[src/rtl/rr_read_arbiter_if.sv]
// Bus bundle for the four-port round-robin read arbiter: requester side
// (request/address/data/ready) plus the shared synchronous memory port.
interface rr_read_arbiter_if #(
  parameter int ADDRESS_WIDTH = 8,
  parameter int DATA_WIDTH    = 8
);
  logic [3:0]                 data_req;
  logic [4*ADDRESS_WIDTH-1:0] data_addr;
  logic [4*DATA_WIDTH-1:0]    data;
  logic [3:0]                 data_rdy;
  logic [ADDRESS_WIDTH-1:0]   mem_data_addr;
  logic [DATA_WIDTH-1:0]      mem_data;
  logic                       busy;

  modport slave (
    input  data_req, data_addr, mem_data,
    output data, data_rdy, mem_data_addr, busy
  );

  modport master (
    output data_req, data_addr, mem_data,
    input  data, data_rdy, mem_data_addr, busy
  );
endinterface

[src/rtl/rr_read_arbiter.sv]
// Four-port round-robin arbiter sharing one synchronous-read memory.
// Each read takes two cycles (ADDR, CAPTURE); grants chain back-to-back.
module rr_read_arbiter #(
  parameter int ADDRESS_WIDTH = 8,
  parameter int DATA_WIDTH    = 8
) (
  input  logic               clk,
  input  logic               rst,
  rr_read_arbiter_if.slave   bus
);

  typedef enum logic [1:0] {IDLE, ADDR, CAPTURE} state_t;

  state_t                     r_state;
  state_t                     w_next;
  logic [1:0]                 r_grant;
  logic [1:0]                 r_last_grant;
  logic [ADDRESS_WIDTH-1:0]   r_mem_addr;
  logic [4*DATA_WIDTH-1:0]    r_data;
  logic [3:0]                 r_rdy;

  logic [3:0]                 w_cand;
  logic [1:0]                 w_idx;
  logic [1:0]                 w_winner;
  logic                       w_found;
  logic                       w_do_grant;

  // Port being captured this edge is excluded so another requester can be
  // chained without re-serving the one just completed.
  always_comb begin
    w_found  = 1'b0;
    w_winner = r_last_grant;
    w_idx    = r_last_grant;
    w_cand   = bus.data_req & ~r_rdy;
    if (r_state == CAPTURE) w_cand[r_grant] = 1'b0;
    for (int unsigned k = 1; k <= 4; k++) begin
      w_idx = r_last_grant + 2'(k);
      if (!w_found && w_cand[w_idx]) begin
        w_found  = 1'b1;
        w_winner = w_idx;
      end
    end
  end

  always_comb begin
    w_next     = r_state;
    w_do_grant = 1'b0;
    unique case (r_state)
      IDLE: begin
        if (w_found) begin
          w_next     = ADDR;
          w_do_grant = 1'b1;
        end
      end
      ADDR: w_next = CAPTURE;
      CAPTURE: begin
        if (w_found) begin
          w_next     = ADDR;
          w_do_grant = 1'b1;
        end else begin
          w_next = IDLE;
        end
      end
      default: w_next = IDLE;
    endcase
  end

  always_ff @(posedge clk or posedge rst) begin
    if (rst) begin
      r_state      <= IDLE;
      r_grant      <= '0;
      r_last_grant <= 2'd3;
      r_mem_addr   <= '0;
    end else begin
      r_state <= w_next;
      if (w_do_grant) begin
        r_grant      <= w_winner;
        r_last_grant <= w_winner;
        r_mem_addr   <= bus.data_addr[int'(w_winner)*ADDRESS_WIDTH +: ADDRESS_WIDTH];
      end
    end
  end

  // Ready clears on any edge with the request low; an aborted capture
  // therefore leaves both ready and the data slice untouched.
  always_ff @(posedge clk or posedge rst) begin
    if (rst) begin
      r_data <= '0;
      r_rdy  <= '0;
    end else begin
      for (int unsigned i = 0; i < 4; i++) begin
        if (!bus.data_req[i]) begin
          r_rdy[i] <= 1'b0;
        end else if (r_state == CAPTURE && r_grant == 2'(i)) begin
          r_rdy[i] <= 1'b1;
          r_data[i*DATA_WIDTH +: DATA_WIDTH] <= bus.mem_data;
        end
      end
    end
  end

  assign bus.data          = r_data;
  assign bus.data_rdy      = r_rdy;
  assign bus.mem_data_addr = r_mem_addr;
  assign bus.busy          = (r_state != IDLE);

endmodule

[src/flat_wrapper.sv]
// flat-port wrapper written by rule: the top's interface ports become plain ports
module rr_read_arbiter_flat 
#(
  parameter int ADDRESS_WIDTH = 8,
  parameter int DATA_WIDTH    = 8
)
  (clk, rst, bus_data_req, bus_data_addr, bus_mem_data, bus_data, bus_data_rdy, bus_mem_data_addr, bus_busy);
  rr_read_arbiter_if #(.ADDRESS_WIDTH(ADDRESS_WIDTH), .DATA_WIDTH(DATA_WIDTH)) bus_i ();
  input  logic clk;
  input  logic rst;
  input wire logic [$bits(bus_i.data_req)-1:0] bus_data_req;
  input wire logic [$bits(bus_i.data_addr)-1:0] bus_data_addr;
  input wire logic [$bits(bus_i.mem_data)-1:0] bus_mem_data;
  output wire logic [$bits(bus_i.data)-1:0] bus_data;
  output wire logic [$bits(bus_i.data_rdy)-1:0] bus_data_rdy;
  output wire logic [$bits(bus_i.mem_data_addr)-1:0] bus_mem_data_addr;
  output wire logic [$bits(bus_i.busy)-1:0] bus_busy;
  assign bus_i.data_req = bus_data_req;
  assign bus_i.data_addr = bus_data_addr;
  assign bus_i.mem_data = bus_mem_data;
  assign bus_data = bus_i.data;
  assign bus_data_rdy = bus_i.data_rdy;
  assign bus_mem_data_addr = bus_i.mem_data_addr;
  assign bus_busy = bus_i.busy;
  rr_read_arbiter #(.ADDRESS_WIDTH(ADDRESS_WIDTH), .DATA_WIDTH(DATA_WIDTH)) u_core (.clk(clk), .rst(rst), .bus(bus_i));
endmodule
[config.mk]
export PLATFORM = asap7
export DESIGN_NAME = rr_read_arbiter_flat
export DESIGN_NICKNAME = d
export VERILOG_FILES = /design/src/rtl/rr_read_arbiter_if.sv /design/src/rtl/rr_read_arbiter.sv /design/src/flat_wrapper.sv
export SDC_FILE = /design/constraint.sdc
export NUM_CORES = 1
export LEC_CHECK = 0
export BUFFER_PORTS_ARGS = -buffer_cell BUFx2_ASAP7_75t_R
export CORE_MARGIN = 3
export CORE_UTILIZATION = 49
export CORNER = TC
export CTS_BUF_LIST = BUFx4_ASAP7_75t_R BUFx8_ASAP7_75t_R
export CTS_CLUSTER_SIZE = 40
export DETAILED_ROUTE_END_ITERATION = 6
export GPL_TIMING_DRIVEN = 0
export PLACE_DENSITY_LB_ADDON = 0.12
export REMOVE_ABC_BUFFERS = 1
export SYNTH_ARGS = -nofsm -noshare
export SYNTH_HDL_FRONTEND = slang
export SYNTH_SLANG_ARGS = --single-unit
[constraint.sdc]
# times in ps, capacitances in fF
create_clock -name clk -period 295 [get_ports clk]
set_input_delay 44.25 -clock clk [delete_from_list [all_inputs] [get_ports clk]]
set_output_delay 44.25 -clock clk [all_outputs]
set_load 5 [all_outputs]
==> metrics.txt, run 1 <==
Arr. time, crit path=393 ps; Final ANT Viol Nets=0; Vias/cell=6.272; count of final setup violators=12; VDD IR-drop max=0.006132 V; mapped cell area=37.66 sq um; Ant. Diodes=0; run status=complete, but fails checks; Hold Slack=2.269 ps; Post-synth ARST share=100.0%; Crit-path slowest cell=DFFASRHQNx1; H-Tree Depth=2; Syn Area/Cell=0.1400 sq um; Netlist cell types=25; CTS max path bufs=2; Placed Cells=460; Yosys top cell area share=50.33%; commonest non-fill, non-tap cell in the layout=BUFx2; WL M4=166 um; DRC violations left=0; Power Density=25700 nW/um^2; share of layout cells above drive strength 1=49.42%; TritonCTS Sinks=50; crit-path cells=BUFx3 -> OR2x2 -> OA31x2 -> AO32x1 -> OR4x2 -> AND2x2 -> AO21x1 -> OA222x2; DR pass1 iterations=4; fin crit period=337.5 ps; largest cells by area after synthesis=DFFASRHQNx1 50%, OA21x2 11%, AO21x1 7.9%, INVx1 6.2%, NAND2x1 5.8%; FF/Latch Area=18.95 sq um; hpwl dp=777.5 um; slowest stage delay, CP=72 ps; Post-CTS Hold Buffers=0; maximum clock frequency=2963 MHz; clk slew on worst S/H paths=30 ps; CP required=350 ps; prevailing post-synth register cell=DFFASRHQNx1; M2 WL=311 um; Synth Register Bits=50; Cells after Synth=269; failing checks=negative setup slack; final WL=1.066 mm; number of max-cap violations=0; largest net degree at the start of global routing=30; crit end category=flop; IO Port Bufs=90; Pins Over Slew Limit=0; Final Power=1.322 mW; die height=14.77 um; max_slew headroom=56.30%; placed cell areas=47.57 sq um; Multi-input gate area=16.36 sq um; vias in the first global route=2898; Crit path max-delay family=compound AO/OA/AOI/OAI gates; sequential-to-total area share from yosys stat=50.33%; RSZ-0062 raised after global routing=true; Leak=35.54 nW; skew final=3.588 ps; Post-Layout Inst Area=51.42 sq um; Hold Vio Cnt, Final=0; starting density of the core=51.75%; Global Route Usage Sum=5.787%; Slew @ Worst Pin=139.8 ps; critical path class=reg -> reg; area leader, netlist=DFFASRHQNx1; global-route wire length before repair=1.570 mm; warnings from Yosys=1; core footprint=72.77 sq um; # IOs=91; final period utilization=114.4%; vias post-DR=3092; M3 routed WL=482 um; worst-path maximum fanout=8; worst hold path class=in -> reg; TNS Setup=-413.6 ps; commonest cells after routing, fill and taps aside=90 x BUFx2, 52 x INVx1, 50 x DFFASRHQNx1, 50 x TIEHIx1, 39 x OA21x2; Setup WS pre-CTS=-116.1 ps; CTS tree=done; die width=14.77 um; fillers=399; routability cong.=0.5413; setup slack after layout=-42.48 ps; crit start category=flop; non-filler instance count after layout=493; Area growth syn-to-layout=36.55%; clock tree root driver cell=BUFx4; initial drt markers=54; Clk Latency, worst-skew pair=59 ps; die area=218.0 sq um; Nets=476; Overflow after GRT=0; num rows=31; total CTS buffers=5; final core occ=70.67%; routed length per instance=2.162 um; Bufs and invs on worst path=1
cells by family (layout without fill, tap and decap cells):
logic type	after synthesis	after routing	share of synthesized area (%)
buffers and inverters	65	175	8.711
flip-flops	50	50	50.33
other	1	50	0.1161
AO/OA/AOI/OAI	88	88	24.97
AND/OR/NAND/NOR	65	68	15.87
report_power, final:
part           leakage [nW]  internal [mW]  switching (mW)  total (mW)
Clock                  1.09         0.0464          0.0689       0.115
Combinational          25.4          0.387           0.430       0.817
Sequential             9.09          0.337          0.0522       0.389
registers in the layout, indices dropped and copies added (netlist names):
register / flops
u_core.r_grant: 2
u_core.bus.mem_data_addr: 8
u_core.r_state: 2
u_core.bus.data: 32
u_core.bus.data_rdy: 4
u_core.r_last_grant: 2
worst reg2reg max path: stages, from the launching register on:
cell and delay [ps]:
DFFASRHQNx1 72, BUFx3 27, OR2x2 25, OA31x2 28, AO32x1 39, OR4x2 61
AND2x2 30, AO21x1 21, OA222x2 32
metal layers:
metal	track usage, %	vias to the layer above	share of wire [%]
M1	-	1151	-
M2	10.41	1665	29
M3	10.69	212	45
M4	3.985	64	16
M5	3.585	0	9.8
M6	0	0	0
M7	0	-	0
synthesized netlist by cell type (2+ instances only):
cell	number
NAND2x1	25
OR4x1	2
AND2x2	24
DFFASRHQNx1	50
OA21x2	39
OA222x2	8
OR2x2	2
AOI21x1	2
NOR2x1	2
AO21x1	34
INVx1	53
AND3x1	6
BUFx2	10
worst paths after layout:
| check | start | to | slack [ps] | depth (start not counted) |
|---|---|---|---|---|
| setup reg to reg | u_core.r_state[1]$_DFFE_PP0P_ | u_core.bus.mem_data_addr[5]$_DFFE_PP0P_ | -42 | 8 |
| min in group asynchronous | rst | u_core.bus.mem_data_addr[2]$_DFFE_PP0P_ | 13 | 2 |
| max in group asynchronous | rst | u_core.bus.data[29]$_DFFE_PP0P_ | 204 | 3 |
| hold / removal | bus_data_req[1] | u_core.bus.data_rdy[1]$_DFFE_PP0P_ | 2 | 2 |
| setup / recovery | u_core.r_state[1]$_DFFE_PP0P_ | u_core.bus.mem_data_addr[5]$_DFFE_PP0P_ | -42 | 8 |
| hold reg to reg | u_core.bus.data[12]$_DFFE_PP0P_ | u_core.bus.data[12]$_DFFE_PP0P_ | 69 | 2 |
layout make-up:
type,count,area share [%]
flip-flops and latches,50,36.86
multi-input cells,156,31.81
repair buffers,113,17.13
inverters,54,4.707
tie cells,50,4.253
well taps,62,3.516
clock buffers,6,1.333
clock inverters,2,0.3969
what timing repair did:
item                       CTS  global route
setup buffers               19             3
cloned                       3             0
gates resized for setup     11             3
hold endpoints to repair     0             0
setup endpoints to repair   21            16
pin swaps                    7            10
Power figures use the tool's default switching activity.
==> inputs of run 2 (changes only) <==
--- a/config.mk
+++ b/config.mk
@@ -9,7 +9,7 @@
 export CORE_MARGIN = 3
 export CORE_UTILIZATION = 49
 export CORNER = TC
-export CTS_BUF_LIST = BUFx4_ASAP7_75t_R BUFx8_ASAP7_75t_R
+export CTS_BUF_LIST = BUFx8_ASAP7_75t_R
 export CTS_CLUSTER_SIZE = 40
 export DETAILED_ROUTE_END_ITERATION = 6
 export GPL_TIMING_DRIVEN = 0
==> run 2 against run 1 <==
- the flow still finishes with violations (negative setup slack)
- sequential share of layout area increased by 0.063 points
- cell area shrank 0.17%
- non-clock buffer count shrank 4
- worst hold slack better by 14 ps
- largest power group unchanged
==> metrics.txt, run 2 (synthesis results as in run 1) <==
Bufs and invs on worst path=1 (unchanged); critical path class=reg -> reg; crit-path cells=BUFx3 -> OR2x2 -> OA31x2 -> AO32x1 -> OR4x2 -> AND2x2 -> AO21x1 -> OA222x2; global-route wire length before repair=1.562 mm (-0.51%); vias post-DR=3066 (-0.84%); Pins Over Slew Limit=0 (unchanged); run status=complete, but fails checks; Overflow after GRT=0 (unchanged); VDD IR-drop max=0.005476 V (-11%); FF/Latch Area=18.95 sq um (unchanged); Hold Startpoint=bus_data_req[1]; Final ANT Viol Nets=0 (unchanged); Crit path max-delay family=compound AO/OA/AOI/OAI gates; routed length per instance=2.147 um (-0.70%); number of max-cap violations=0 (unchanged); TNS Setup=-361.0 ps (+52.66 ps); total CTS buffers=5 (unchanged); Area growth syn-to-layout=36.31%; Post-Layout Inst Area=51.34 sq um (-0.17%); Global Route Usage Sum=5.727% (-0.060 points); Crit-path slowest cell=DFFASRHQNx1; Leak=35.51 nW (about the same); maximum clock frequency=2985 MHz (+0.75%); Ant. Diodes=0 (unchanged); skew final=2.925 ps (-0.6634 ps); commonest cells after routing, fill and taps aside=90 x BUFx2, 52 x INVx1, 50 x DFFASRHQNx1, 50 x TIEHIx1, 39 x OA21x2; die area=218.0 sq um (unchanged); largest net degree at the start of global routing=30 (unchanged); Arr. time, crit path=379 ps (-14 ps); failing checks=negative setup slack; Post-CTS Hold Buffers=0 (unchanged); max_slew headroom=56.45% (+0.15 points); fillers=398 (-0.25%); clock tree root driver cell=BUFx8; M2 WL=316 um (+1.6%); share of layout cells above drive strength 1=48.95% (-0.47 points); Worst R2R Setup Slack=-40 ps (+3 ps); routability cong.=0.5413 (unchanged); vias in the first global route=2850 (-1.7%); Hold Path Cell Cnt=2 (unchanged); # IOs=91 (unchanged); max reg flops=32 (unchanged); slowest stage delay, CP=66 ps (-6 ps); Min-Delay Endpoint=u_core.bus.data_rdy[1]$_DFFE_PP0P_; H-Tree Depth=2 (unchanged); IO Port Bufs=90 (unchanged); Clk Latency, worst-skew pair=50 ps (-9 ps); die width=14.77 um (unchanged); WL M4=158 um (-4.8%); M3 routed WL=468 um (-2.9%); starting density of the core=51.75% (unchanged); die height=14.77 um (unchanged); hpwl dp=777.5 um (unchanged); core footprint=72.77 sq um (unchanged); commonest non-fill, non-tap cell in the layout=BUFx2; worst-path maximum fanout=8 (unchanged); Vias/cell=6.270 (about the same); r2r worst-path depth=8 (unchanged); num rows=31 (unchanged); Slew @ Worst Pin=139.4 ps (-0.4752 ps); DR pass1 iterations=4 (unchanged); RR Endpoint=u_core.bus.mem_data_addr[4]$_DFFE_PP0P_; TritonCTS Sinks=50 (unchanged); count of final setup violators=12 (unchanged); DRC violations left=0 (unchanged); clk slew on worst S/H paths=19 ps (-10 ps); Hold Slack=15.97 ps (+13.70 ps); Multi-input gate area=16.26 sq um (-0.62%); fin crit period=335.0 ps (-2.505 ps); CP required=339 ps (-11 ps); crit start category=flop; Power Density=26090 nW/um^2 (+1.5%); initial drt markers=60 (+11%); CTS tree=done; final period utilization=113.6% (-0.85 points); Final Power=1.339 mW (+1.3%); r2r startpoint=u_core.r_state[1]$_DFFE_PP0P_; CTS max path bufs=2 (unchanged); final core occ=70.55% (-0.12 points); crit end category=flop; RSZ-0062 raised after global routing=true; final WL=1.050 mm (-1.5%); Nets=472 (-0.84%); setup slack after layout=-39.98 ps (+2.505 ps); worst hold path class=in -> reg; Hold Vio Cnt, Final=0 (unchanged); placed cell areas=47.57 sq um (unchanged)
[run 2: cell count changes in the layout (fill, tap and decap cells not counted)]
cell	previous run	this run
AND3x2	2	3
AND3x4	2	1
BUFx3	21	17
BUFx4	5	0
BUFx8	1	6
[run 2: metrics by stage]
stage          cells  setup slack [ps]
2_1_floorplan    307            -62.31
3_3_place_gp     459            -114.3
3_5_place_dp     460            -116.1
4_1_cts          488            -30.63
5_1_grt          489            -46.31
6_report         489            -39.98
[run 2: metal layers]
| metal | share of wire (%) | vias to the layer above | GRT usage (%) |
|---|---|---|---|
| M5 | 10 | 0 | 3.604 |
| M3 | 45 | 208 | 10.53 |
| M4 | 15 | 68 | 4.059 |
| M7 | 0 | - | 0 |
| M1 | - | 1142 | - |
| M2 | 30 | 1648 | 10.22 |
| M6 | 0 | 0 | 0 |
[run 2: worst max-delay path by stage]
stage / startpoint / to / slack (ps) / depth (start not counted)
6_report: u_core.r_state[1]$_DFFE_PP0P_ / u_core.bus.mem_data_addr[4]$_DFFE_PP0P_ / -40 / 8
5_1_grt: u_core.r_state[1]$_DFFE_PP0P_ / u_core.bus.mem_data_addr[3]$_DFFE_PP0P_ / -46 / 8
4_1_cts: u_core.r_state[1]$_DFFE_PP0P_ / u_core.bus.mem_data_addr[6]$_DFFE_PP0P_ / -31 / 8
3_5_place_dp: u_core.r_state[1]$_DFFE_PP0P_ / u_core.bus.mem_data_addr[7]$_DFFE_PP0P_ / -116 / 7
3_3_place_gp: u_core.r_state[1]$_DFFE_PP0P_ / u_core.bus.mem_data_addr[7]$_DFFE_PP0P_ / -114 / 7
2_1_floorplan: u_core.r_state[1]$_DFFE_PP0P_ / u_core.bus.mem_data_addr[7]$_DFFE_PP0P_ / -62 / 7
[run 2: final cells by class]
class	instances	area share, %
clock buffers	6	2.045
clock inverters	2	0.3976
well taps	62	3.522
repair buffers	109	16.47
multi-input cells	156	31.67
tie cells	50	4.260
flip-flops and latches	50	36.92
inverters	54	4.715
[run 2: what timing repair did]
item	in CTS	in global routing
setup endpoints to repair	21	16
resized for setup	10	3
pin swaps	10	10
cloned	2	1
setup buffers	18	0
[run 2: report_power, final]
part | internal (mW) | switching [mW] | total [mW]
logic | 0.377 | 0.427 | 0.805
registers | 0.338 | 0.0520 | 0.390
clock network | 0.0735 | 0.0709 | 0.144
==> inputs of run 3 (changes only) <==
==> constraint.sdc (replaced) <==
# times in ps, capacitances in fF
create_clock -name clk -period 295 [get_ports clk]
set_input_delay 14.75 -clock clk [delete_from_list [all_inputs] [get_ports clk]]
set_output_delay 14.75 -clock clk [all_outputs]
set_load 5 [all_outputs]
==> run 3 against run 2 <==
- the flow still finishes with violations (negative setup slack)
- global-route usage increased by 0.098 points
- non-clock buffer count increased by 12
- critical path depth unchanged
- core utilization increased by 1.2 points
- combinational power about the same
- worst setup slack improved by 0.94 ps
- critical endpoint is now u_core.bus.mem_data_addr[7]$_DFFE_PP0P_
- clock-buffer cell count unchanged
- worst hold slack got worse by 13 ps
- sequential cell count unchanged
- fmax increased by 0.28%
- first-iteration DRC count unchanged
- highest routed layer unchanged
==> metrics.txt, run 3 (synthesis results as in run 1) <==
DRC violations left=0 (unchanged); run status=complete, but fails checks; Clk Latency, worst-skew pair=49 ps (about the same); CP required=339 ps (about the same); Area growth syn-to-layout=38.64%; CTS max path bufs=2 (unchanged); Post-Layout Inst Area=52.21 sq um (+1.7%); CTS tree=done; count of final setup violators=12 (unchanged); H-Tree Depth=2 (unchanged); Placed Cells=460 (unchanged); share of layout cells above drive strength 1=50.34% (+1.4 points); VDD IR-drop max=0.005478 V (about the same); routability cong.=0.5413 (unchanged); routed length per instance=2.130 um (-0.81%); worst-path maximum fanout=8 (unchanged); starting density of the core=51.75% (unchanged); Hold Vio Cnt, Final=0 (unchanged); Overflow after GRT=0 (unchanged); crit start category=flop; clock tree root driver cell=BUFx8; Setup WS pre-CTS=-116.1 ps (unchanged); Power Density=25730 nW/um^2 (-1.4%); critical path class=reg -> reg; final WL=1.067 mm (+1.6%); final period utilization=113.2% (-0.32 points); Nets=484 (+2.5%); RSZ-0062 raised after global routing=true; Ant. Diodes=0 (unchanged); num rows=31 (unchanged); largest net degree at the start of global routing=30 (unchanged); clk slew on worst S/H paths=19 ps (about the same); commonest non-fill, non-tap cell in the layout=BUFx2; skew final=2.409 ps (-0.5156 ps); commonest cells after routing, fill and taps aside=102 x BUFx2, 52 x INVx1, 50 x DFFASRHQNx1, 50 x TIEHIx1, 39 x OA21x2; setup slack after layout=-39.04 ps (+0.9430 ps); initial drt markers=60 (unchanged); die width=14.77 um (unchanged); r2r startpoint=u_core.r_state[1]$_DFFE_PP0P_; placed cell areas=47.57 sq um (unchanged); worst hold path class=in -> reg; fin crit period=334.0 ps (-0.9430 ps); Pins Over Slew Limit=0 (unchanged); max_slew headroom=56.98% (+0.53 points); # IOs=91 (unchanged); core footprint=72.77 sq um (unchanged); global-route wire length before repair=1.596 mm (+2.2%); crit end category=flop; Slew @ Worst Pin=137.7 ps (-1.690 ps); die area=218.0 sq um (unchanged); TritonCTS Sinks=50 (unchanged); Final ANT Viol Nets=0 (unchanged); DR pass1 iterations=4 (unchanged); Arr. time, crit path=378 ps (about the same); Critical Path Start=u_core.r_state[1]$_DFFE_PP0P_; vias post-DR=3148 (+2.7%); Final Power=1.344 mW (+0.33%); Vias/cell=6.283 (+0.22%); Hold Startpoint=bus_data_req[3]; non-filler instance count after layout=501 (+2.5%); vias in the first global route=2912 (+2.2%); IO Port Bufs=90 (unchanged); number of max-cap violations=0 (unchanged); maximum clock frequency=2994 MHz (+0.28%); Global Route Usage Sum=5.826% (+0.098 points); hpwl dp=777.5 um (unchanged); total CTS buffers=5 (unchanged); final core occ=71.75% (+1.2 points); max reg flops=32 (unchanged); failing checks=negative setup slack; Leak=36.33 nW (+2.3%); die height=14.77 um (unchanged)
==> run 3: cell types whose count changed in the layout (fill, tap and decap cells not counted) <==
cell | before | now
BUFx2 | 90 | 102
==> run 3: final cells by class <==
cell class	count	area, sq um
clock inverters	2	0.2041
tie cells	50	2.187
multi-input cells	156	16.26
inverters	54	2.420
clock buffers	6	1.050
well taps	62	1.808
repair buffers	121	9.331
flip-flops and latches	50	18.95
fillers	390	20.56
==> run 3: worst paths after layout <==
check / cells past startpoint / to / slack [ps]
setup / recovery: 8 / u_core.bus.mem_data_addr[7]$_DFFE_PP0P_ / -39
hold / removal: 2 / u_core.bus.data_rdy[3]$_DFFE_PP0P_ / 3
setup reg to reg: 8 / u_core.bus.mem_data_addr[7]$_DFFE_PP0P_ / -39
hold reg to reg: 2 / u_core.bus.data[12]$_DFFE_PP0P_ / 70
max in group asynchronous: 4 / u_core.r_state[1]$_DFFE_PP0P_ / 205
min in group asynchronous: 3 / u_core.bus.data[18]$_DFFE_PP0P_ / 12
==> run 3: worst max-delay path, cell delays in order, from the launching register on <==
cell and delay (ps):
DFFASRHQNx1 66, BUFx3 28, OR2x2 26, OA31x2 27
AO32x1 39, OR4x2 61, AND2x2 29, AO21x1 22
OA222x2 31
==> run 3: report_power, final <==
| part | internal, mW | total (mW) | switching [mW] |
|---|---|---|---|
| logic | 0.379 | 0.808 | 0.429 |
| registers | 0.338 | 0.390 | 0.0521 |
| clock network | 0.0735 | 0.145 | 0.0718 |
==> run 3: through the flow <==
step           TNS (ps)  hold WS, ps
3_3_place_gp      -1126        39.31
6_report         -354.5        2.935
3_5_place_dp      -1155        39.17
2_1_floorplan    -556.6        17.68
4_1_cts          -267.9        2.950
5_1_grt          -432.5        3.222
==> run 3: what timing repair did <==
action                                 CTS  global route
hold buffers                            12             0
pin swaps                               10            10
gates cloned                             2             1
setup endpoints to repair               21            14
resized for setup                       10             3
endpoints found under the hold margin   61             0
setup buffers                           18             0
==> run 3: routing by layer <==
layer | vias to the layer above | global-route usage, % | wire [um]
M7 | - | 0 | 0
M6 | 0 | 0 | 0
M5 | 0 | 3.307 | 98
M4 | 67 | 4.040 | 164
M3 | 229 | 11.07 | 488
M2 | 1686 | 10.36 | 316
M1 | 1166 | - | -
